**src/rtl/spi_pkg.sv**
```systemverilog
// Shared SPI definitions: mode encodings, sample-edge helper and default word width.
package spi_pkg;

    localparam int unsigned SPI_DATA_WIDTH = 8;

    typedef enum logic [1:0] {
        SPI_MODE0 = 2'b00,
        SPI_MODE1 = 2'b01,
        SPI_MODE2 = 2'b10,
        SPI_MODE3 = 2'b11
    } spi_mode_e;

    // Modes 0 and 3 sample on the rising sclk edge, modes 1 and 2 on the falling edge.
    function automatic logic sample_on_rise(input logic [1:0] mode);
        return (spi_mode_e'(mode) == SPI_MODE0) || (spi_mode_e'(mode) == SPI_MODE3);
    endfunction

endpackage

```
**src/rtl/spi_bit_counter.sv**
```systemverilog
// Wrapping SPI bit counter clocked on the sample edge; clr_n clears it asynchronously.
module spi_bit_counter
    import spi_pkg::*;
#(
    parameter int unsigned DATA_WIDTH = SPI_DATA_WIDTH,
    parameter int unsigned CW         = $clog2(DATA_WIDTH)
) (
    input  logic          clk,
    input  logic          clr_n,
    output logic [CW-1:0] bit_cnt,
    output logic          last
);

    assign last = (bit_cnt == CW'(DATA_WIDTH - 1));

    always_ff @(posedge clk or negedge clr_n) begin
        if (!clr_n) begin
            bit_cnt <= '0;
        end else if (last) begin
            bit_cnt <= '0;
        end else begin
            bit_cnt <= bit_cnt + CW'(1);
        end
    end

endmodule

```
**src/rtl/spi_slave_param.sv**
```systemverilog
// Parametrised SPI slave (all CPOL/CPHA modes, MSB/LSB first, back-to-back words).
// Optional transmit holding buffer enabled by defining SPI_SLAVE_TXBUF_EN.
module spi_slave_param
    import spi_pkg::*;
#(
    parameter int unsigned DATA_WIDTH = SPI_DATA_WIDTH,
    parameter bit          LSB_FIRST  = 1'b0
) (
    input  logic                  sclk,
    input  logic                  reset,
    input  logic [1:0]            mode,
    input  logic [DATA_WIDTH-1:0] externalin,
    input  logic                  load_enable,
    input  logic                  ss,
    input  logic                  mosi,
    output logic                  miso,
    output logic [DATA_WIDTH-1:0] slave_data,
    output logic                  rx_valid,
    output logic                  busy
);

    localparam int unsigned CW = $clog2(DATA_WIDTH);

    logic                  sample_clk;
    logic                  clr_n;
    logic [CW-1:0]         bit_cnt;
    logic                  cnt_last;
    logic                  mosi_q;
    logic                  pend_req, pend_ack, pend;
    logic                  wd_req, wd_ack, wdone;
    logic                  tx_bit;
    logic [DATA_WIDTH-1:0] shift_reg;
    logic [DATA_WIDTH-1:0] shifted;
    logic [DATA_WIDTH-1:0] post_shift;
`ifdef SPI_SLAVE_TXBUF_EN
    logic [DATA_WIDTH-1:0] tx_hold;
    logic                  hold_full;
`endif

    // Posedge of sample_clk is the sample edge, negedge the launch edge, in every mode.
    assign sample_clk = sclk ^ ~sample_on_rise(mode);
    assign clr_n      = reset & ~ss;

    // pend/wdone are set on the sample edge and cleared on the launch edge, so each is
    // split into a req/ack flop pair (one per edge) and reads as req != ack.
    assign pend  = pend_req ^ pend_ack;
    assign wdone = wd_req ^ wd_ack;
    assign busy  = (bit_cnt != '0);
    assign miso  = ss ? 1'b0 : tx_bit;

    generate
        if (LSB_FIRST) begin : g_lsb
            assign tx_bit  = shift_reg[0];
            assign shifted = {mosi_q, shift_reg[DATA_WIDTH-1:1]};
        end else begin : g_msb
            assign tx_bit  = shift_reg[DATA_WIDTH-1];
            assign shifted = {shift_reg[DATA_WIDTH-2:0], mosi_q};
        end
    endgenerate

    assign post_shift = pend ? shifted : shift_reg;

    spi_bit_counter #(
        .DATA_WIDTH (DATA_WIDTH),
        .CW         (CW)
    ) u_bit_counter (
        .clk     (sample_clk),
        .clr_n   (clr_n),
        .bit_cnt (bit_cnt),
        .last    (cnt_last)
    );

    always_ff @(posedge sample_clk or negedge reset) begin
        if (!reset) begin
            mosi_q <= 1'b0;
        end else if (!ss) begin
            mosi_q <= mosi;
        end
    end

    always_ff @(posedge sample_clk or negedge clr_n) begin
        if (!clr_n) begin
            pend_req <= 1'b0;
            wd_req   <= 1'b0;
        end else begin
            pend_req <= ~pend_ack;
            if (cnt_last) begin
                wd_req <= ~wd_ack;
            end
        end
    end

    always_ff @(negedge sample_clk or negedge clr_n) begin
        if (!clr_n) begin
            pend_ack <= 1'b0;
            wd_ack   <= 1'b0;
        end else begin
            pend_ack <= pend_req;
            wd_ack   <= wd_req;
        end
    end

    always_ff @(negedge sample_clk or negedge reset) begin
        if (!reset) begin
            shift_reg  <= '0;
            slave_data <= '0;
            rx_valid   <= 1'b0;
`ifdef SPI_SLAVE_TXBUF_EN
            tx_hold    <= '0;
            hold_full  <= 1'b0;
`endif
        end else begin
            rx_valid <= 1'b0;
            if (load_enable && !busy && !pend) begin
                shift_reg <= externalin;
            end else if (pend) begin
                shift_reg <= shifted;
            end
`ifdef SPI_SLAVE_TXBUF_EN
            if (load_enable && busy) begin
                tx_hold   <= externalin;
                hold_full <= 1'b1;
            end
`endif
            if (wdone) begin
                slave_data <= post_shift;
                rx_valid   <= 1'b1;
`ifdef SPI_SLAVE_TXBUF_EN
                if (hold_full) begin
                    shift_reg <= tx_hold;
                    hold_full <= 1'b0;
                end
`endif
            end
        end
    end

endmodule

```
**config.mk**
```make
export PLATFORM = ihp-sg13g2
export DESIGN_NAME = spi_slave_param
export DESIGN_NICKNAME = d
export VERILOG_FILES = /design/src/rtl/spi_pkg.sv /design/src/rtl/spi_bit_counter.sv /design/src/rtl/spi_slave_param.sv
export SDC_FILE = /design/constraint.sdc
export NUM_CORES = 1
export LEC_CHECK = 0
export BUFFER_PORTS_ARGS = -buffer_cell sg13g2_buf_2
export CORE_AREA = 18 18 81 84
export CTS_BUF_LIST = sg13g2_buf_8 sg13g2_buf_16
export DETAILED_ROUTE_END_ITERATION = 8
export DIE_AREA = 0 0 99 102
export PLACE_DENSITY = 0.77
export SLEW_MARGIN = 25
export SYNTH_ARGS = -nofsm -noshare
export SYNTH_HDL_FRONTEND = slang
export SYNTH_SLANG_ARGS = --single-unit
```
**constraint.sdc**
```tcl
create_clock -name vclk -period 0.8
set_input_delay 0.24 -clock vclk [all_inputs]
set_output_delay 0.24 -clock vclk [all_outputs]
set_load 0.02 [all_outputs]
```
Word level (Yosys, flattened, before mapping). Cells that the tools add are included.

Bitwise operators: 8. Add/sub/neg operators: 1. Equality and inequality tests: 2. Reduce and logical (&&, ||, !) cells: 7. Muxes and demuxes: 5.

Operators with widths (count): $mux 8 (2); $not 1->1 (4); $add 3x1->3 const B (1); $eq 3x3->1 const B (1); $mux 3 (1); $reduce_bool 3->1 (1); $xor 1x1->1 (3); $eq 2x2->1 const B (1); $logic_and 1x1->1 (2); $logic_not 1->1 (2); $logic_not 2->1 (1); $mux 1 (2); $and 1x1->1 (1); $logic_or 1x1->1 (1).

Bits of input ports: 15. Register bits after elaboration: 25. Word-level logic and storage cells: 32.

Depth between registers and ports, before layout. Gate-level depths: netlist of run 1.

Word-level depth: 5. Depth in mapped cells: 4.

Hierarchy. From an unflattened synthesis of run 1, not the netlist that was laid out.

Cell total of the unflattened synthesis: 71. Area total of the unflattened synthesis: 1903.3 sq um.

Modules (own cells, without submodules): spi_slave_param (cells an instance 63, area each 1698.3 sq um, times used 1, seq. area each 1077.8 sq um); spi_bit_counter (cells an instance 8, area each 205.0 sq um, times used 1, seq. area each 147.0 sq um).

==> results.cfg, run 1 <==
[run_status]
outcome = complete, no violations

[layout]
fillers = 222
fin_cells = 100
drive_gt1_frac = 0.330
final_common_cell = buf_2
fin_nets = 117
final_area_sq_um = 2160
antennaDiodeCount = 0
syn_to_final_growth_pct = 13.5
mostFrequentLayoutCells = buf_2, dfrbpq_1, mux2_1

[setup_path]
crit_type = in2out
max_stage_delay_ns = 0.11
path_buf_inv = 2
path_common_cell = buf_2
path_cells = buf_2 > nor2b_1 > buf_2
cp_max_fo = 3
startpoint_type = input pin
critPathSlowestCell = buf_2
critPathCaptureType = primary output
required_ns = 0.56
crit_family = buffers and inverters
crit_arrival_ns = 0.47

[hold_path]
hp-class = in2out

[logic_synthesis]
avgSynthCellArea_sq_um = 26.8
yosysSeqAreaShare = 0.645
synthMuxAreaShare = 0.245
yosysWarnings = 0
synth_comb_area_leader = multiplexers
synth_nets = 86
ys_types = 13
ys_ff_latch = 25
synthCells = 71
yosys.area_share.simple = 0.0315
synth_xor_area_frac = 0.0535
synth-compound-area-share = 0.00478
synthesis.area_sq_um = 1900

[route]
avgViaCountPerCell = 5.66
wl_metal4_um = 0
detail_route.wirelength.metal2_um = 1470
post-route-drc-count = 0
route.metal3.wl_um = 1170
avgRoutedWirePerCell_um = 26.4
vias = 566
drt_wl_total_um = 2640
drt_iter0_markers = 9
drtPass1Iterations = 3
ant_nets = 0

[place]
gp_congestion = 0.476
place_hpwl_um = 2270
placed_cell_area_sq_um = 2160
placedCellCount = 100
portBuffers = 26
place_ws_ns = 0.0898

[power]
ir_drop_mv = 1.25
p_per_area_nw_per_um2 = 258
maxPowerGroup = registers
internal_power_w = 0.000438
combPwrFrac = 0.349
swShare = 0.213
p_leak_nw = 127
power_sequential_w = 0.000363
p_comb_w = 0.000194
power.net_switching_w = 0.000119
seqPwrFrac = 0.651

[floorplanning]
initial_core_util = 0.474
die_width_um = 99
num_rows = 17
io_pins = 26
fp.dieH_um = 102
core_region_area_sq_um = 4010
dieArea_sq_um = 10100
taps = 0

[global_route]
grt_max_degree = 9
grt-busiest-layer = Metal2
grt_pass1_wl_um = 4020
grt-ovfl-total = 0
grtUsageTotal = 0.0348
use_metal3 = 0.0550
grt_antenna_before_repair = 0
grt_pass1_vias = 628
use_metal4 = 0
grt_use_metal2 = 0.0874

[sta]
fin_ws_ns = 0.0885
period_share = 0.889
worst_pin_slew_ns = 0.504
period_needed_ns = 0.711
unclocked_pins = 25
setup_tns_ns = 0
setup_viol = 0
untimed_endpoints = 35
rsz0062_at_grt = false
drv_fanout = 0
max_freq_mhz = 1410
slew_violations = 0
relSlewSlack = 0.799
hold_viol = 0

[flow_run]
drv_cap = 0

[clock_network]
ctsResizeCount = 0
cts_hold_buf = 0
cts_setup_buffers = 0
[synthesized netlist by cell type, drive strengths merged]
master  instances  area share
mux2           25        0.25
xnor2           3       0.023
xor2            4       0.031
nor3            1      0.0048
nand2           2      0.0076
nor2b           2      0.0096
inv             4       0.011
o21ai           1      0.0048
buf             2      0.0086
nand3           2      0.0096
dfrbpq         25        0.64
[power groups by stage]
stage	combinational, W	sequential [W]	clock (W)
after global routing	0.000215	0.000369	0
after CTS	0.000200	0.000364	0
after detailed placement	0.000199	0.000364	0
after global placement	0.000195	0.000362	0
after floorplan	0.0000910	0.000383	0
[routing by layer]
layer	share of wire	up-vias
Metal4	0	0
Metal3	0.44	0
Metal1	-	321
Metal5	0	-
Metal2	0.56	245
[worst paths after layout]
path / start / end / cells past startpoint
hold / removal: ss / miso / 3
setup / recovery: ss / miso / 3
[per-stage QoR]
stage               hold WS [ns]  power [W]  utilization
floorplan                  0.536   0.000474            -
global placement           0.677   0.000557        0.538
detailed placement         0.678   0.000563        0.538
CTS                        0.678   0.000564        0.538
global route               0.692   0.000584        0.538
finish                     0.676   0.000557        0.538
[kinds of logic after synthesis]
kind of cell | after synthesis
XOR/XNOR | 7
buffers and inverters | 6
AND/OR/NAND/NOR | 7
flip-flops | 25
multiplexers | 25
AO/OA/AOI/OAI | 1
[cell type report]
| type | instances | area [sq um] | area share |
|---|---|---|---|
| sequential | 25 | 1220 | 0.568 |
| multi-input combinational | 40 | 637 | 0.295 |
| inverter | 4 | 21.8 | 0.0101 |
| timing repair buffer | 31 | 272 | 0.126 |
No activity file was read; power rests on OpenSTA's default activity.
==> inputs of run 2 (changes only) <==
--- a/config.mk
+++ b/config.mk
@@ -6,11 +6,12 @@
 export NUM_CORES = 1
 export LEC_CHECK = 0
 export BUFFER_PORTS_ARGS = -buffer_cell sg13g2_buf_2
-export CORE_AREA = 18 18 81 84
+export CELL_PAD_IN_SITES_DETAIL_PLACEMENT = 1
+export CELL_PAD_IN_SITES_GLOBAL_PLACEMENT = 1
+export CORE_UTILIZATION = 47
 export CTS_BUF_LIST = sg13g2_buf_8 sg13g2_buf_16
 export DETAILED_ROUTE_END_ITERATION = 8
-export DIE_AREA = 0 0 99 102
-export PLACE_DENSITY = 0.77
+export PLACE_DENSITY = 0.86
 export SLEW_MARGIN = 25
 export SYNTH_ARGS = -nofsm -noshare
 export SYNTH_HDL_FRONTEND = slang
==> constraint.sdc (replaced) <==
create_clock -name vclk -period 0.8
set_input_delay 0.08 -clock vclk [all_inputs]
set_output_delay 0.08 -clock vclk [all_outputs]
set_load 0.02 [all_outputs]
==> results.cfg, run 2 (same netlist as run 1, synthesis figures left out) <==
[sta]
worst_pin_slew_ns = 0.481
slew_violations = 0
untimed_endpoints = 35
drv_fanout = 0
setup_tns_ns = 0
relSlewSlack = 0.808
setup_viol = 0
unclocked_pins = 25
period_share = 0.515
hold_viol = 0
period_needed_ns = 0.412
max_freq_mhz = 2430
rsz0062_at_grt = false

[floorplanning]
io_pins = 26
die_width_um = 98.6
initial_core_util = 0.500
fp.dieH_um = 98.6
num_rows = 16
dieArea_sq_um = 9720
taps = 0
core_region_area_sq_um = 3800

[power]
power.net_switching_w = 0.000121
maxPowerGroup = registers
p_leak_nw = 108
power_sequential_w = 0.000363
internal_power_w = 0.000438
p_per_area_nw_per_um2 = 259
p_comb_w = 0.000197
combPwrFrac = 0.351
total_power_w = 0.000559
swShare = 0.217
seqPwrFrac = 0.648
ir_drop_mv = 0.994

[route]
drt_iter0_markers = 15
drt_wl_total_um = 2820
avgViaCountPerCell = 5.61
vias = 561
post-route-drc-count = 0
ant_nets = 0
avgRoutedWirePerCell_um = 28.2
drtPass1Iterations = 3

[global_route]
grt-ovfl-total = 0
grt_antenna_before_repair = 0
grt_pass1_wl_um = 4430
grtUsageTotal = 0.0403
grt_pass1_vias = 684
grt_max_degree = 9

[setup_path]
cp_max_fo = 3
max_stage_delay_ns = 0.11
path_buf_inv = 2
path_cells = buf_2 > nor2b_1 > buf_2
critPathSlowestCell = buf_2
path_common_cell = buf_2
critPathCaptureType = primary output
crit_family = buffers and inverters
critPathLaunch = ss
crit_type = in2out
crit_arrival_ns = 0.33
startpoint_type = input pin
required_ns = 0.72

[place]
place_hpwl_um = 2490
gp_congestion = 0.482
portBuffers = 26

[layout]
mostFrequentLayoutCells = buf_2, dfrbpq_1, mux2_1
drive_gt1_frac = 0.330
fin_nets = 117
regArea_sq_um = 1220
final_common_cell = buf_2
syn_to_final_growth_pct = 13.5
fillers = 227
antennaDiodeCount = 0
multi_input_area_sq_um = 637

[hold_path]
hp-class = in2out
hold_end = miso
hold_depth = 3
hp-start = ss

[clock_network]
cts_hold_buf = 0
cts_setup_buffers = 0
ctsResizeCount = 0

[flow_run]
drv_cap = 0

[run_status]
outcome = complete, no violations
-- run 2: cell counts in the layout (fill, tap and decap cells not counted) --
Identical to the previous run, type by type.
-- run 2: worst min-delay path, cell delays in order --
cell and delay [ns]:
buf_2 0.07, nor2b_1 0.04, buf_2 0.09
-- run 2: cell type report --
| type | instances | share of cell area |
|---|---|---|
| Sequential cell | 25 | 0.568 |
| Inverter | 4 | 0.0101 |
| Multi-Input combinational cell | 40 | 0.295 |
| Timing Repair Buffer | 31 | 0.126 |
-- run 2: stage by stage --
step / cell area [sq um] / util / hold slack (ns) / instances / setup slack [ns]
2_1_floorplan: 1900 / - / 0.216 / 71 / 0.500
3_3_place_gp: 2160 / 0.567 / 0.361 / 100 / 0.399
3_5_place_dp: 2160 / 0.567 / 0.366 / 100 / 0.384
4_1_cts: 2160 / 0.567 / 0.365 / 100 / 0.385
5_1_grt: 2160 / 0.567 / 0.375 / 100 / 0.363
6_report: 2160 / 0.567 / 0.362 / 100 / 0.388
-- run 2: worst max path at each step --
stage | endpoint | slack (ns) | depth (start not counted)
2_1_floorplan | miso | 0.50 | 1
3_3_place_gp | miso | 0.40 | 3
5_1_grt | miso | 0.36 | 3
4_1_cts | miso | 0.38 | 3
6_report | miso | 0.39 | 3
3_5_place_dp | miso | 0.38 | 3
-- run 2: layer usage --
metal | wire [um] | global-route usage
Metal5 | 0 | 0
Metal4 | 0 | 0
Metal3 | 1140 | 0.0585
Metal2 | 1680 | 0.109
-- run 2: power groups by stage --
stage	Sequential [W]	Clock, W	Combinational, W
after global routing	0.000370	0	0.000218
after CTS	0.000364	0	0.000203
after detailed placement	0.000364	0	0.000202
after global placement	0.000363	0	0.000194
after floorplan	0.000383	0	0.0000910
==> inputs of run 3 (changes only) <==
--- a/config.mk
+++ b/config.mk
@@ -5,13 +5,14 @@
 export SDC_FILE = /design/constraint.sdc
 export NUM_CORES = 1
 export LEC_CHECK = 0
+export ABC_AREA = 1
 export BUFFER_PORTS_ARGS = -buffer_cell sg13g2_buf_2
 export CELL_PAD_IN_SITES_DETAIL_PLACEMENT = 1
 export CELL_PAD_IN_SITES_GLOBAL_PLACEMENT = 1
-export CORE_UTILIZATION = 47
+export CORE_UTILIZATION = 42
 export CTS_BUF_LIST = sg13g2_buf_8 sg13g2_buf_16
 export DETAILED_ROUTE_END_ITERATION = 8
-export PLACE_DENSITY = 0.86
+export PLACE_DENSITY = 0.82
 export SLEW_MARGIN = 25
 export SYNTH_ARGS = -nofsm -noshare
 export SYNTH_HDL_FRONTEND = slang
==> results.cfg, run 3 <==
[run_status]
outcome = complete, no violations

[floorplanning]
num_rows = 18
initial_core_util = 0.434
core_region_area_sq_um = 4700
fp.dieH_um = 105
io_pins = 26
taps = 0
dieArea_sq_um = 11000
die_width_um = 105

[route]
post-route-drc-count = 0
drt_iter0_markers = 73
avgViaCountPerCell = 5.40
drtPass1Iterations = 4
drt_wl_total_um = 3590
avgRoutedWirePerCell_um = 22.9
vias = 848
ant_nets = 0

[layout]
antennaDiodeCount = 0
fin_nets = 174
drive_gt1_frac = 0.185
mostFrequentLayoutCells = nand2_1, buf_2, dfrbpq_1
syn_to_final_growth_pct = 13.3
fillers = 343
final_common_cell = nand2_1
fin_util = 0.491

[logic_synthesis]
ys_top_cells_by_area = dfrbpq_1, nand2_1, nand3_1
ys_types = 14
ys_ff_latch = 25
synth_top_cell_area_share = 0.601
post-synth-top-count-cell = nand2_1
yosysWarnings = 0
synthCells = 124
avgSynthCellArea_sq_um = 16.4
ys_top_cells_by_count = nand2_1, dfrbpq_1, nand3_1, inv_1, xnor2_1
ys.flop_type = dfrbpq_1
synthesis.area_sq_um = 2040
yosys.area.top_type = dfrbpq_1
synth_nets = 139
yosysSeqAreaShare = 0.601

[power]
swShare = 0.247
internal_power_w = 0.000419
power_sequential_w = 0.000364
total_power_w = 0.000557
combPwrFrac = 0.346
ir_drop_mv = 1.17
maxPowerGroup = registers
p_per_area_nw_per_um2 = 241
seqPwrFrac = 0.653
power.net_switching_w = 0.000137
p_leak_nw = 143
p_comb_w = 0.000193

[global_route]
grt_max_degree = 9
grt_antenna_before_repair = 0
grt-ovfl-total = 0
grtUsageTotal = 0.0455
grt_pass1_vias = 933
grt_pass1_wl_um = 5820

[sta]
rsz0062_at_grt = false
setup_viol = 0
period_share = 0.489
max_freq_mhz = 2560
untimed_endpoints = 35
holdWs_ns = 0.356
slew_violations = 0
unclocked_pins = 25
period_needed_ns = 0.391
setup_tns_ns = 0
hold_viol = 0
drv_fanout = 0
worst_pin_slew_ns = 0.396
relSlewSlack = 0.842

[place]
gp_congestion = 0.490
place_hpwl_um = 3240
portBuffers = 26

[setup_path]
critPathCaptureType = primary output
required_ns = 0.72
startpoint_type = input pin
crit_type = in2out
crit_arrival_ns = 0.31
cp_max_fo = 3

[clock_network]
cts_setup_buffers = 0
ctsResizeCount = 0
cts_hold_buf = 0

[hold_path]
hold_depth = 3
hp-class = in2out

[flow_run]
drv_cap = 0
-- run 3: cell count changes in the layout (fill, tap and decap cells not counted), moves of 3 or more --
| cell | previous run | this run |
|---|---|---|
| nand2_1 | 2 | 62 |
| mux2_1 | 18 | 1 |
| nand3_1 | 2 | 16 |
| buf_1 | 5 | 8 |
| mux2_2 | 7 | 0 |
| xor2_1 | 4 | 1 |
-- run 3: cells by family (layout without fill, tap and decap cells) --
family                 Yosys count  in the layout  synth area share
AND/OR/NAND/NOR                 84             84             0.319
flip-flops                      25             25             0.601
buffers and inverters            8             41            0.0311
XOR/XNOR                         5              5            0.0356
AO/OA/AOI/OAI                    1              1           0.00445
multiplexers                     1              1           0.00890
-- run 3: per-layer routing --
layer	track usage	part of all wire	wire (um)	vias up
Metal4	0	0.0050	18	0
Metal2	0.129	0.60	2140	364
Metal3	0.0621	0.40	1430	6
Metal5	0	0	0	-
Metal1	-	-	-	478
-- run 3: layout make-up --
class                   count  area (sq um)  area share
inverters                   7          39.9      0.0173
multi-input cells          91           751       0.325
flip-flops and latches     25          1220       0.530
repair buffers             34           294       0.127
-- run 3: worst max-delay path: stages --
cell and delay (ns):
buf_2 0.07, nor2b_1 0.05, buf_2 0.10
-- run 3: final timing paths --
kind | endpoint | slack, ns | start
worst min-delay path | miso | 0.36 | ss
worst max-delay path | miso | 0.41 | ss
-- run 3: metrics by stage --
step	std cells	setup slack (ns)	instance area [sq um]
after floorplan	124	0.500	2040
after global placement	157	0.417	2310
after detailed placement	157	0.402	2310
after CTS	157	0.400	2310
after global routing	157	0.380	2310
final	157	0.409	2310
-- run 3: power by group through the flow --
stage / registers, W / logic, W / clock network (W)
2_1_floorplan: 0.000377 / 0.0000822 / 0
3_3_place_gp: 0.000360 / 0.000188 / 0
3_5_place_dp: 0.000364 / 0.000198 / 0
4_1_cts: 0.000364 / 0.000199 / 0
5_1_grt: 0.000368 / 0.000217 / 0
